[src/rtl/mem_port_arbiter.sv]
// rtl/mem_port_arbiter.sv - two-requester single-port memory arbiter with fetch anti-starvation and access timeout
// Data side wins ties until the fetch side has lost STARVE_LIMIT in a row.
module mem_port_arbiter #(
  parameter int WORD_SIZE    = 16,
  parameter int TIMEOUT      = 8,
  parameter int STARVE_LIMIT = 2
) (
  input  logic                 clk,
  input  logic                 reset,
  input  logic                 i_req,
  input  logic [WORD_SIZE-1:0] i_addr,
  output logic                 i_ack,
  output logic [WORD_SIZE-1:0] i_rdata,
  output logic                 i_stall,
  input  logic                 d_req,
  input  logic                 d_we,
  input  logic [WORD_SIZE-1:0] d_addr,
  input  logic [WORD_SIZE-1:0] d_wdata,
  output logic                 d_ack,
  output logic [WORD_SIZE-1:0] d_rdata,
  output logic                 d_stall,
  output logic                 mem_req,
  output logic                 mem_we,
  output logic [WORD_SIZE-1:0] mem_addr,
  output logic [WORD_SIZE-1:0] mem_wdata,
  input  logic [WORD_SIZE-1:0] mem_rdata,
  input  logic                 mem_ack,
  output logic                 err,
  output logic [WORD_SIZE-1:0] num_i_access,
  output logic [WORD_SIZE-1:0] num_d_access
);

  localparam int SW = (STARVE_LIMIT < 1) ? 1 : $clog2(STARVE_LIMIT + 1);
  localparam int WW = (TIMEOUT < 2) ? 1 : $clog2(TIMEOUT);

  typedef enum logic [1:0] {IDLE, BUSY_I, BUSY_D} state_e;

  state_e               state_q, state_d;
  logic [SW-1:0]        starve_q, starve_d;
  logic [WW-1:0]        wait_q, wait_d;
  logic [WORD_SIZE-1:0] addr_q, addr_d;
  logic [WORD_SIZE-1:0] wdata_q, wdata_d;
  logic                 we_q, we_d;
  logic                 err_q, err_d;
  logic [WORD_SIZE-1:0] num_i_q, num_i_d;
  logic [WORD_SIZE-1:0] num_d_q, num_d_d;
  logic                 busy, timeout, done;

  // A timeout completes the access like a real ack, but with zero data.
  assign busy    = (state_q != IDLE);
  assign timeout = busy && !mem_ack && (wait_q == WW'(TIMEOUT - 1));
  assign done    = busy && (mem_ack || timeout);

  assign i_ack   = (state_q == BUSY_I) && done;
  assign d_ack   = (state_q == BUSY_D) && done;
  assign i_rdata = ((state_q == BUSY_I) && mem_ack) ? mem_rdata : '0;
  assign d_rdata = ((state_q == BUSY_D) && mem_ack) ? mem_rdata : '0;
  assign i_stall = i_req && !i_ack;
  assign d_stall = d_req && !d_ack;

  assign mem_req      = busy;
  assign mem_we       = we_q;
  assign mem_addr     = addr_q;
  assign mem_wdata    = wdata_q;
  assign err          = err_q;
  assign num_i_access = num_i_q;
  assign num_d_access = num_d_q;

  always_comb begin
    state_d  = state_q;
    starve_d = starve_q;
    wait_d   = wait_q;
    addr_d   = addr_q;
    wdata_d  = wdata_q;
    we_d     = we_q;
    err_d    = err_q || timeout;
    num_i_d  = i_ack ? num_i_q + WORD_SIZE'(1) : num_i_q;
    num_d_d  = d_ack ? num_d_q + WORD_SIZE'(1) : num_d_q;
    case (state_q)
      IDLE: begin
        if (d_req && (!i_req || (starve_q < SW'(STARVE_LIMIT)))) begin
          state_d = BUSY_D;
          addr_d  = d_addr;
          we_d    = d_we;
          wdata_d = d_wdata;
          wait_d  = '0;
          if (i_req) starve_d = starve_q + SW'(1);
        end else if (i_req) begin
          state_d  = BUSY_I;
          addr_d   = i_addr;
          we_d     = 1'b0;
          wdata_d  = '0;
          wait_d   = '0;
          starve_d = '0;
        end
      end
      BUSY_I, BUSY_D: begin
        if (done) state_d = IDLE;
        else      wait_d  = wait_q + WW'(1);
      end
      default: state_d = IDLE;
    endcase
  end

  always_ff @(posedge clk or posedge reset) begin
    if (reset) begin
      state_q  <= IDLE;
      starve_q <= '0;
      wait_q   <= '0;
      addr_q   <= '0;
      wdata_q  <= '0;
      we_q     <= 1'b0;
      err_q    <= 1'b0;
      num_i_q  <= '0;
      num_d_q  <= '0;
    end else begin
      state_q  <= state_d;
      starve_q <= starve_d;
      wait_q   <= wait_d;
      addr_q   <= addr_d;
      wdata_q  <= wdata_d;
      we_q     <= we_d;
      err_q    <= err_d;
      num_i_q  <= num_i_d;
      num_d_q  <= num_d_d;
    end
  end

endmodule

[config.mk]
export PLATFORM = asap7
export DESIGN_NAME = mem_port_arbiter
export DESIGN_NICKNAME = d
export VERILOG_FILES = /design/src/rtl/mem_port_arbiter.sv
export SDC_FILE = /design/constraint.sdc
export NUM_CORES = 1
export LEC_CHECK = 0
export BUFFER_PORTS_ARGS = -buffer_cell BUFx2_ASAP7_75t_R
export CAP_MARGIN = 20
export CELL_PAD_IN_SITES_DETAIL_PLACEMENT = 1
export CELL_PAD_IN_SITES_GLOBAL_PLACEMENT = 1
export CORE_MARGIN = 1
export CORE_UTILIZATION = 39
export CORNER = BC
export CTS_CLUSTER_SIZE = 20
export DETAILED_ROUTE_END_ITERATION = 8
export HOLD_SLACK_MARGIN = 15.0
export PLACE_DENSITY = 0.83
export SKIP_CTS_REPAIR_TIMING = 1
export SLEW_MARGIN = 15
export SYNTH_ARGS = -nofsm -noshare
export SYNTH_HDL_FRONTEND = slang
export SYNTH_SLANG_ARGS = --single-unit
[constraint.sdc]
# times in ps, capacitances in fF
create_clock -name clk -period 205 [get_ports clk]
set_input_delay 41 -clock clk [delete_from_list [all_inputs] [get_ports clk]]
set_output_delay 41 -clock clk [all_outputs]
set_load 10 [all_outputs]
Word level (Yosys, flattened, before mapping)
Index checks and enable logic that the tools add are counted.
- logic and storage cells: 65
- input port bits: 70
- output and inout port bits: 103
- register bits: 73
- reduce and logical (&&, ||, !) cells: 26
- mux-type cells: 19
- add/sub/neg operators: 4
- magnitude comparators: 1
- equality and inequality tests: 6
- operators with widths (kind ; number):
    $mux 16 ; 6
    $add 16x1->16 const B ; 2
    $mux 2 ; 6
    $logic_and 1x1->1 ; 10
    $mux 3 ; 3
    $pmux 3 s2 ; 1
    $reduce_and 2->1 ; 3
    $reduce_bool 2->1 ; 3
    $logic_not 1->1 ; 4
    $ne 2x2->1 const B ; 2
    $pmux 2 s2 ; 1
    $add 3x1->3 const B ; 1
    $eq 3x3->1 const B ; 1
    $logic_or 1x1->1 ; 3
    $ne 3x3->1 const B ; 1
    $reduce_and 3->1 ; 1
    $add 2x1->2 const B ; 1
    $eq 2x1->1 const B ; 1
    $eq 2x2->1 const B ; 1
    $logic_not 2->1 ; 1
    $lt 2x2->1 const B ; 1
    $mux 1 ; 2
    $reduce_or 2->1 ; 1

Depth between registers and ports, before layout
Gate-level depths: netlist of run 1.
- word-level depth: 8
- gate-level depth with buffers: 6
- mapped depth without buffers: 5

Least setup slack after synthesis of run 1
OpenSTA, ideal clock, no wires.
- path type: reg2reg
- start: reg wait_q[0]
- end: reg num_d_q[1] (netlist: num_d_access[1])
- buffers on the path: 0
- data required time: 190.4 ps
- cell stages (with the launch flop): 6
- period minus slack after synthesis: 202.5 ps
- setup slack: 2.5 ps
- data arrival time: 187.9 ps
- library setup time: 14.6 ps
- cells stage by stage: DFFASRHQNx1 OR3x2 AO211x2 INVx1 AO21x1 AND2x2
- word-level cells in the longest chain between the ends: 5
- RTL lines (element ; line ; RTL):
    from (decl) ; 40 ; logic [WW-1:0] wait_q, wait_d;
    from (signal assigned) ; 119 ; wait_q <= wait_d;
    $eq 3x3->1 ; 51 ; assign timeout = busy && !mem_ack && (wait_q == WW'(TIMEOUT - 1));
    $logic_and 1x1->1 ; 51 ;
    $logic_or 1x1->1 ; 52 ; assign done = busy && (mem_ack || timeout);
    $logic_and 1x1->1 ; 52 ;
    $logic_and 1x1->1 ; 55 ; assign d_ack = (state_q == BUSY_D) && done;
    net d_ack ; 19 ; output logic d_ack,
    to (signal assigned) ; 125 ; num_d_q <= num_d_d;
    to (decl) ; 46 ; logic [WORD_SIZE-1:0] num_d_q, num_d_d;
The timed path passes the listed nets, and every way through them passes these cells.
A chain may end at the register's enable or synchronous reset.

Worst setup path after layout of run 1
- start: reg state_q[1]
- end: out i_rdata[8]
- word-level cells in the longest chain between the ends: 3
- RTL lines (element ; line ; RTL):
    from (decl) ; 38 ; state_e state_q, state_d;
    from (signal assigned) ; 117 ; state_q <= state_d;
    $eq 2x1->1 ; 56 ; assign i_rdata = ((state_q == BUSY_I) && mem_ack) ? mem_rdata : '0;
    $logic_and 1x1->1 ; 56 ;
    $mux 16 ; 56 ;
    to (decl) ; 13 ; output logic [WORD_SIZE-1:0] i_rdata,
Every way passes these cells.

==> metrics.md, run 1 <==
| Metric | Value |
|---|---|
| Status | complete, but fails checks |
| Failing checks | setup timing |
| Die Footprint | 189 um^2 |
| WL/cell | 2.22 um |
| Critical path endpoint category | output port |
| Syn Area/Cell | 0.153 um^2 |
| Max Root-Sink Buffers | 2 |
| H-tree depth | 3 |
| Cts bufs inserted | 9 |
| Drt drc | 0 |
| Die width | 13.8 um |
| Worst-skew pair later-pin latency | 47 ps |
| WS Path Type | register to output port |
| Vias | 4744 |
| Critical Path Max Stage Delay | 46 ps |
| I/O Pins | 173 |
| First-pass GRT wire length | 2.16 mm |
| Ys Warns | 1 |
| Post-route minimum period | 225 ps |
| Cell at the slowest stage of the critical path | DFFASRHQNx1 |
| Fin worst setup slack | -20.4 ps |
| Slew @ Worst Pin | 133 ps |
| Async SR Flop Fraction | 100% |
| Setup violations, final | 37 |
| Global Route Usage Sum | 8.65% |
| Maxcap violations | 0 |
| PwrDens | 44200 mW/mm^2 |
| Wirelength, routed | 1.70 mm |
| Syn-to-layout area delta | 59.7% |
| Global placer's final weighted congestion | 0.568 |
| Maximum vdd ir drop | 16.6 mV |
| Critical-path cell list | BUFx3 > AND3x4 > BUFx6f > AND2x2 > BUFx6f |
| Most common cell after layout, fill and taps aside | BUFx2 |
| Detailed Place HPWL | 1.09 mm |
| IO buf count | 172 |
| Slew Viols, Final | 0 |
| Total power | 3800 uW |
| TNS Setup | -664 ps |
| Cell count after placement | 686 |
| Grt total ovfl | 0 |
| Clock Sinks | 73 |
| Final net count | 746 |
| DR pass1 iterations | 4 |
| Area of the core | 136 um^2 |
| Sequential area share after synthesis | 51.4% |
| CP Launch Type | register |
| Hold crit path type | input port to register |
| Worst path top cell family by delay | buffers and inverters |
| Share of layout cells above drive strength 1 | 54.9% |
| Largest net degree at the start of global routing | 74 |
| Leak Pwr | 0.0523 uW |
| Yosys reg bits | 73 |
| Arr. time, crit path | 184 ps |
| Antenna Nets Post-Route | 0 |
| Critical Path Most Common Cell | BUFx6f |
| Buf+Inv Stages, Crit Path | 3 |
| N_diodes | 0 |
| Initial DRC count | 118 |
| Die Y | 13.8 um |
| Clk slew on worst S/H paths | 18 ps |
| Fin crit share | 110% |
| Fmax | 4440 MHz |
| Final Non-Filler Cells | 767 |
| Vias per inst | 6.19 |
| Final hold vios | 0 |
| Initial Utilization | 39.6% |
| Vias in the first global route | 4386 |
| CP required | 164 ps |
| CTS tree | built |
| Commonest non-fill, non-tap cells in the layout | BUFx2 (189), INVx1 (75), DFFASRHQNx1 (73), TIEHIx1 (73), BUFx3 (27) |
| RSZ-0062 raised after global routing | true |
| Setup Skew | 3.65 ps |
| Crit-path max FO | 8 |
| Root Driver | BUFx4 |
| Max-slew headroom | 58.4% |
| Synth cell types | 28 |
| Row cnt | 43 |
| Main synth FF type | DFFASRHQNx1 |
| Post-Syn Area | 53.9 um^2 |
| Mapped Cells | 352 |
[final timing paths]
check                                            start                            to  slack [ps]  depth (start not counted)
worst max-delay path            state_q[1]$_DFFE_PP0P_                    i_rdata[8]         -20                          5
worst min-delay path                        d_wdata[8]      mem_wdata[8]$_DFFE_PP0P_          19                          3
worst max register to register  state_q[1]$_DFFE_PP0P_      mem_addr[14]$_DFFE_PP0P_           4                          7
worst min register to register           err$_DFF_PP0_                 err$_DFF_PP0_          38                          1
max in group asynchronous                        reset  num_d_access[12]$_DFFE_PP0P_         136                          4
min in group asynchronous                        reset   num_d_access[6]$_DFFE_PP0P_          22                          4
[registers in the layout, indices dropped and copies added, names as in the netlist]
| name | flops |
|---|---|
| err | 1 |
| mem_addr | 16 |
| mem_wdata | 16 |
| mem_we | 1 |
| num_d_access | 16 |
| num_i_access | 16 |
| starve_q | 2 |
| state_q | 2 |
| wait_q | 3 |
[where the power goes]
group | switching, uW | total, uW | internal [uW]
sequential | 132 | 965 | 834
combinational | 1510 | 2460 | 945
clock | 188 | 381 | 193
[layout make-up]
| type | count | area, um^2 |
|---|---|---|
| tie | 73 | 3.19 |
| clock buffer | 15 | 1.66 |
| sequential | 73 | 27.7 |
| fill | 1015 | 50.0 |
| multi-input combinational | 182 | 22.7 |
| tap | 86 | 2.51 |
| timing repair buffer | 257 | 24.7 |
| clock inverter | 1 | 0.102 |
| inverter | 80 | 3.57 |
[metal layers]
layer | vias up | wire [um] | track usage (%)
M7 | - | 0 | 0
M6 | 0 | 0 | 0
M5 | 0 | 69 | 3.37
M4 | 78 | 172 | 3.17
M3 | 327 | 885 | 17.5
M2 | 2594 | 571 | 18.5
M1 | 1745 | - | -
[Yosys cell counts (4+ instances only)]
library cell	instances	area (um^2)
INVx1	80	3.50
AND3x1	7	0.612
AND5x1	4	0.467
XNOR2x1	5	0.875
AO32x1	18	2.10
XNOR2x2	25	4.01
NOR2x1	8	0.700
AO21x1	4	0.350
OR3x1	14	1.22
OR5x1	6	0.700
BUFx3	5	0.437
NAND2x1	4	0.350
AND2x2	40	3.50
OR4x1	11	1.12
AO222x2	16	2.80
BUFx2	9	0.656
DFFASRHQNx1	73	27.7
[cells by family after synthesis]
group                  count (synthesis)  share of synthesized area [%]
AND/OR/NAND/NOR                      106                           18.6
buffers and inverters                 96                           9.06
flip-flops                            73                           51.4
AO/OA/AOI/OAI                         46                           11.8
XOR/XNOR                              30                           9.06
other                                  1                         0.0812
[through the flow]
stage | util [%] | setup WS, ps | hold slack, ps | cell area, um^2
floorplan | - | 2.49 | 35.9 | 57.0
global route | 63.3 | -26.6 | 17.2 | 86.1
global placement | 53.3 | 17.1 | 37.3 | 72.5
finish | 63.3 | -20.4 | 19.2 | 86.1
CTS | 54.6 | -37.0 | 5.29 | 74.3
detailed placement | 53.3 | 14.3 | 37.4 | 72.5
[worst reg2reg max path, stage by stage (launching register included)]
cell and delay (ps):
DFFASRHQNx1 46, BUFx3 20, BUFx3 15, AND2x4 17, BUFx6f 14, OAI21x1 14, NOR2x2 26, AO222x2 35
No activity file was read; power rests on OpenSTA's default activity.
==> run 2, diff against run 1 <==
Settings changed: CORE_UTILIZATION 39 to 42, PLACE_DENSITY 0.83 to 0.88.
Clock period 205 ps to 260 ps, I/O delays scaled along.
==> run 2 against run 1 <==
  * The flow now finishes without violations
  * Die area down 6.1%
  * Hold slack worse by 3.2 ps
  * Non-clock buffer count down 72
  * Final cell count down 9.9%
  * Sequential power down 19%
  * Clock power down 17%
  * Combinational power down 33%
  * Largest power group unchanged
  * Utilization down 4.2 points
  * Cell area down 14%
  * First-iteration DRC count up 41%
  * Sequential cell count unchanged
  * Critical path type unchanged
==> metrics.md, run 2 (synthesized netlist as in run 1, its figures left out) <==
| Metric | Value |
|---|---|
| Most common cell after layout, fill and taps aside | BUFx2 |
| Die width | 13.3 um (-3.1%) |
| Hold crit path type | input port to async pin |
| PwrDens | 37300 mW/mm^2 (-16%) |
| DR pass1 iterations | 4 (unchanged) |
| Final net count | 674 (-9.7%) |
| Vias in the first global route | 4402 (+0.36%) |
| WL/cell | 1.97 um (-11%) |
| Final Non-Filler Cells | 691 (-9.9%) |
| Arr. time, crit path | 203 ps (+18 ps) |
| RSZ-0062 raised after global routing | false |
| CP required | 208 ps (+44 ps) |
| Setup Skew | 3.03 ps (-0.611 ps) |
| TNS Setup | 0 ps (+664 ps) |
| Share of layout cells above drive strength 1 | 48.9% (-6.0 points) |
| Max-slew headroom | 64.9% (+6.5 points) |
| Setup violations, final | 0 (-100%) |
| Detailed Place HPWL | 1.08 mm (-0.53%) |
| M2 GRT Util | 18.7% (+0.24 points) |
| Root Driver | BUFx4 |
| Final hold vios | 0 (unchanged) |
| Cell count after placement | 668 (-2.6%) |
| Vias per inst | 6.25 (+1.1%) |
| M3 Usage GRT | 18.3% (+0.86 points) |
| IO buf count | 172 (unchanged) |
| Worst-skew pair later-pin latency | 47 ps (about the same) |
| Maxcap violations | 0 (unchanged) |
| Grt total ovfl | 0 (unchanged) |
| Row cnt | 41 (-4.7%) |
| Status | completed |
| Maximum vdd ir drop | 18.6 mV (+12%) |
| Commonest non-fill, non-tap cells in the layout | BUFx2 (174), INVx1 (79), DFFASRHQNx1 (73), TIEHIx1 (73), AND2x2 (40) |
| Wirelength, routed | 1.36 mm (-20%) |
| GRT Max-Usage Layer | M2 |
| Crit-path max FO | 6 (-2) |
| Vias | 4322 (-8.9%) |
| Largest net degree at the start of global routing | 53 (-28%) |
| Fin crit share | 98.0% |
| Max Root-Sink Buffers | 2 (unchanged) |
| Slew Viols, Final | 0 (unchanged) |
| GR Layer Usage M4 | 4.83% (+1.7 points) |
| Drt drc | 0 (unchanged) |
| Fmax | 3920 MHz |
| Area of the core | 125 um^2 (-8.2%) |
| Critical path endpoint category | output port |
| Global placer's final weighted congestion | 0.548 (-3.6%) |
| Global Route Usage Sum | 9.25% (+0.59 points) |
| Post-route minimum period | 255 ps |
| Die Footprint | 178 um^2 (-6.1%) |
| H-tree depth | 3 (unchanged) |
| Slew @ Worst Pin | 112 ps (-20.7 ps) |
| Initial DRC count | 166 (+41%) |
| Min Hold Slack | 16.0 ps (-3.19 ps) |
| Cts bufs inserted | 9 (unchanged) |
| Syn-to-layout area delta | 37.0% |
| Die Y | 13.3 um (-3.1%) |
| Antenna Nets Post-Route | 0 (unchanged) |
| First-pass GRT wire length | 2.14 mm (-0.60%) |
| Initial Utilization | 43.1% (+3.5 points) |
| Clk slew on worst S/H paths | 18 ps (about the same) |
| Clock Sinks | 73 (unchanged) |
| CTS tree | built |
| Leak Pwr | 0.0381 uW (-27%) |
| CP Launch Type | register |
| N_diodes | 0 (unchanged) |
| WS Path Type | register to output port |
| Fill count | 941 (-7.3%) |
| I/O Pins | 173 (unchanged) |
run 2: changes by cell type in the layout (fill, tap and decap cells not counted), sizes merged:
cell,previous run,this run
BUF,272,200
run 2: stage by stage:
stage	util (%)	area [um^2]	power [uW]	setup slack, ps
floorplan	-	57.0	2120	48.8
global placement	57.0	71.2	2400	35.9
detailed placement	57.0	71.2	2430	30.4
CTS	58.5	73.1	2740	-20.3
global route	59.1	73.8	2830	0.147
finish	59.1	73.8	2760	5.10
run 2: worst paths after layout:
path                                               end  depth (start not counted)                   start  slack [ps]
max in group asynchronous     mem_addr[13]$_DFFE_PP0P_                          3                   reset         170
hold / removal             num_d_access[3]$_DFFE_PP0P_                          2                   reset          16
hold reg to reg                          err$_DFF_PP0_                          1           err$_DFF_PP0_          38
setup reg to reg               mem_addr[3]$_DFFE_PP0P_                          5  state_q[1]$_DFFE_PP0P_          47
setup / recovery                               i_stall                          4   wait_q[1]$_DFFE_PP0P_           5
min in group clk                    mem_we$_DFFE_PP0P_                          2                    d_we          18
run 2: per-layer routing:
metal	wire (um)	share of wire [%]
M5	77	5.6
M2	480	35
M4	176	13
M6	0	0
M3	629	46
M7	0	0
run 2: where the power goes:
group | switching, uW | internal (uW) | leakage [uW] | total, uW
logic | 1100 | 562 | 0.0280 | 1660
registers | 122 | 657 | 0.00864 | 779
clock network | 145 | 171 | 0.00151 | 316
total | 1370 | 1390 | 0.0381 | 2760
run 2: cell type report:
type	instances	area, um^2	share of cell area, %
Multi-Input combinational cell	182	21.4	29.0
Sequential cell	73	27.7	37.5
Clock buffer	15	1.82	2.47
Tie cell	73	3.19	4.33
Tap cell	82	2.39	3.24
Clock inverter	1	0.0729	0.0988
Timing Repair Buffer	185	13.7	18.6
Inverter	80	3.51	4.76
run 2: worst max-delay path, stage by stage, from the launching register on:
cell	delay, ps
DFFASRHQNx1	52
OR3x2	37
AO211x2	25
AND2x2	16
BUFx2	25
==> run 3, diff against run 2 <==
Settings changed: ABC_AREA set to 1, BUFFER_PORTS_ARGS -buffer_cell BUFx2_ASAP7_75t_R to unset, CORE_UTILIZATION 42 to 53, DONT_BUFFER_PORTS set to 1, SKIP_CTS_REPAIR_TIMING 1 to unset.
==> run 3 against run 2 <==
  * Combinational power down 13%
  * Sequential power down 6.7%
  * Cell area up 6.7%
  * Clock power up 1%
  * Hold slack better by 1.1 ps
  * Non-clock buffer count down 72
  * Via count up 4.4%
  * Clock skew up 1.2 ps
  * Die area down 5.8%
  * Worst setup slack better by 4.3 ps
  * Count of clock-buffer cells in the layout down 2
==> metrics.md, run 3 <==
| Metric | Value |
|---|---|
| Drt drc | 0 (unchanged) |
| Largest net degree at the start of global routing | 55 (+3.8%) |
| Post-route minimum period | 251 ps (-4.26 ps) |
| WS Path Type | register to output port |
| Hold_sp | d_wdata[8] |
| Hold Path Cell Cnt | 2 |
| Worst-skew pair later-pin latency | 48 ps (about the same) |
| Yosys top cell by area | DFFASRHQNx1 |
| Setup violations, final | 0 (unchanged) |
| Die Y | 12.9 um (-3.0%) |
| Commonest non-fill, non-tap cells in the layout | INVx1 (96), NOR2x1 (84), DFFASRHQNx1 (73), TIEHIx1 (73), BUFx2 (65) |
| WL M2 | 515 um (+7.3%) |
| N_diodes | 0 (unchanged) |
| Max-slew headroom | 64.7% (-0.23 points) |
| Slew @ Worst Pin | 113 ps (+0.743 ps) |
| Placed inst area | 71.6 um^2 (+0.66%) |
| Clk slew on worst S/H paths | 17 ps (about the same) |
| Grt total ovfl | 0 (unchanged) |
| Vias in the first global route | 4670 (+6.1%) |
| Die width | 12.9 um (-3.0%) |
| Maximum vdd ir drop | 17.9 mV (-4.0%) |
| Buf+Inv Stages, Crit Path | 3 (+2) |
| Synth cell types | 30 (+7.1%) |
| Sequential area share after synthesis | 43.7% (-7.7 points) |
| Area of the core | 117 um^2 (-6.2%) |
| Maxcap violations | 0 (unchanged) |
| Root Driver | BUFx4 |
| Final hold vios | 0 (unchanged) |
| PwrDens | 31600 mW/mm^2 (-15%) |
| Detailed Place HPWL | 1.09 mm (+1.2%) |
| Finished Core Util | 67.2% (+8.1 points) |
| Register-to-register setup slack | 34 ps (-13 ps) |
| Crit-path max FO | 16 (+10) |
| Slew Viols, Final | 0 (unchanged) |
| Fin worst setup slack | 9.36 ps (+4.26 ps) |
| Vias | 4512 (+4.4%) |
| Vias per inst | 6.27 (+0.19%) |
| Setup Skew | 4.20 ps (+1.16 ps) |
| Syn-to-layout area delta | 24.4% |
| Dpl ws | 37.7 ps (+7.29 ps) |
| I/O Pins | 173 (unchanged) |
| Reg2Reg Depth | 7 (+2) |
| Global Route Usage Sum | 11.2% (+1.9 points) |
| CP Launch Type | register |
| Min Hold Slack | 17.1 ps (+1.07 ps) |
| Critical Path Most Common Cell | BUFx3 |
| Die Footprint | 167 um^2 (-5.8%) |
| Most common cell after layout, fill and taps aside | INVx1 |
| WL/cell | 2.15 um (+8.9%) |
| Reg2Reg Launch Point | state_q[1]$_DFFE_PP0P_ |
| Wirelength, routed | 1.55 mm (+13%) |
| First-pass GRT wire length | 2.38 mm (+11%) |
| Top sig layer | M5 |
| Share of the synthesized area in the top cell type | 43.7% (-7.7 points) |
| Share of layout cells above drive strength 1 | 27.7% (-21 points) |
| Antenna Nets Post-Route | 0 (unchanged) |
| CP required | 208 ps (about the same) |
| Hold crit path type | input port to register |
| Critical path endpoint category | output port |
| IO buf count | 0 (-100%) |
| Critical-path cell list | BUFx3 > NOR2x2 > NAND2x1 > BUFx6f > NOR2x1 > BUFx3 |
| Cts bufs inserted | 9 (unchanged) |
| TNS Setup | 0 ps (unchanged) |
| Status | completed |
| Routed length on M3 | 775 um (+23%) |
| Synth top cells by count | INVx1 (98), NOR2x1 (84), DFFASRHQNx1 (73), NAND2x1 (45), AOI21x1 (25) |
| Row cnt | 40 (-2.4%) |
| Cell with the most instances after synthesis | INVx1 |
| Initial DRC count | 59 (-64%) |
| Async SR Flop Fraction | 100% (unchanged) |
| Post-Syn Area | 63.4 um^2 (+18%) |
| Routed wire length on M4 | 184 um (+4.5%) |
| Fmax | 3990 MHz (+1.7%) |
| Synth area leaders | DFFASRHQNx1 (44%), NOR2x1 (12%), INVx1 (6.8%), NAND2x1 (6.2%), AOI21x1 (4.6%) |
| Final net count | 705 (+4.6%) |
| Mapped Cells | 454 (+29%) |
| H-tree depth | 3 (unchanged) |
| Leak Pwr | 0.0394 uW (+3.4%) |
| Worst path top cell family by delay | buffers and inverters |
| Final instance area | 78.8 um^2 (+6.7%) |
| Ys Warns | 1 (unchanged) |
| RSZ-0062 raised after global routing | false |
| Main synth FF type | DFFASRHQNx1 |
| DR pass1 iterations | 4 (unchanged) |
| Hold Path Sink | mem_wdata[8]$_DFFE_PP0P_ |
| Reg2reg end | mem_wdata[7]$_DFFE_PP0P_ |
| Fin crit share | 96.4% (-1.6 points) |
| Cell at the slowest stage of the critical path | DFFASRHQNx1 |
| CTS tree | built |
| Arr. time, crit path | 199 ps (-4 ps) |
| Critical Path Max Stage Delay | 49 ps (-3 ps) |
| Yosys reg bits | 73 (unchanged) |
| Clock Sinks | 73 (unchanged) |
| Max Root-Sink Buffers | 2 (unchanged) |
| Syn Area/Cell | 0.140 um^2 (-8.9%) |
| Global placer's final weighted congestion | 0.581 (+6.1%) |
| Initial Utilization | 54.0% (+11 points) |
run 3: changes by cell type after synthesis, moves of 24 or more:
cell     delta
AND2x2     -30
AOI21x1    +25
NAND2x1    +41
NOR2x1     +76
XNOR2x2    -24
run 3: area by class of cell:
cell class,instances,area (um^2)
Sequential cell,73,27.7
Timing Repair Buffer,113,9.75
Fill cell,929,38.4
Tap cell,80,2.33
Tie cell,73,3.19
Clock inverter,3,0.248
Clock buffer,13,1.68
Multi-Input combinational cell,264,29.4
Inverter,101,4.52
run 3: how the worst max path moves through the flow:
stage	slack [ps]	depth (start not counted)	endpoint	startpoint
after floorplan	26	5	d_rdata[10]	state_q[0]$_DFFE_PP0P_
after global placement	42	6	d_rdata[11]	state_q[0]$_DFFE_PP0P_
after detailed placement	38	6	d_rdata[4]	state_q[0]$_DFFE_PP0P_
after CTS	0.1	7	d_rdata[0]	state_q[1]$_DFFE_PP0P_
after global routing	2	6	i_rdata[7]	state_q[0]$_DFFE_PP0P_
final	9	6	i_rdata[14]	state_q[0]$_DFFE_PP0P_
run 3: timing repair:
item                                    in CTS  in global routing
endpoints found under the setup margin      32                 32
gates resized for setup                      1                  6
hold buffers                                55                 10
hold endpoints to repair                    52                 10
setup buffers                                3                  1
run 3: logic make-up (layout without fill, tap and decap cells):
family | Yosys count | count (layout) | synth area share (%)
other cells | 1 | 73 | 0.0690
buf+inv | 116 | 230 | 9.85
xor+xnor | 23 | 23 | 5.91
flops | 73 | 73 | 43.7
simple gates | 166 | 166 | 26.1
compound gates | 75 | 75 | 14.4
run 3: worst reg2reg max path, delay by kind of cell (launching register included):
family / cells / stage delay, ps
AOI/OAI and AO/OA: 2 / 86
buffers and inverters: 4 / 71
DFF: 1 / 49
and+or+nand+nor: 1 / 7
run 3: where the power goes:
part | leakage [uW] | total, uW | internal [uW] | switching (uW)
combinational | 0.0293 | 1440 | 410 | 1030
sequential | 0.00857 | 727 | 599 | 128
clock | 0.00155 | 320 | 167 | 154
run 3: per-layer routing:
metal	global-route usage (%)	up-vias
M1	-	1659
M2	22.2	2468
M3	23.6	302
M4	5.77	83
M5	3.06	0
M6	0	0
M7	0	-
run 3: stage by stage:
stage | power, uW | cells
6_report | 2490 | 720
5_1_grt | 2550 | 720
4_1_cts | 2460 | 709
3_5_place_dp | 2040 | 635
3_3_place_gp | 2020 | 635
2_1_floorplan | 1920 | 526
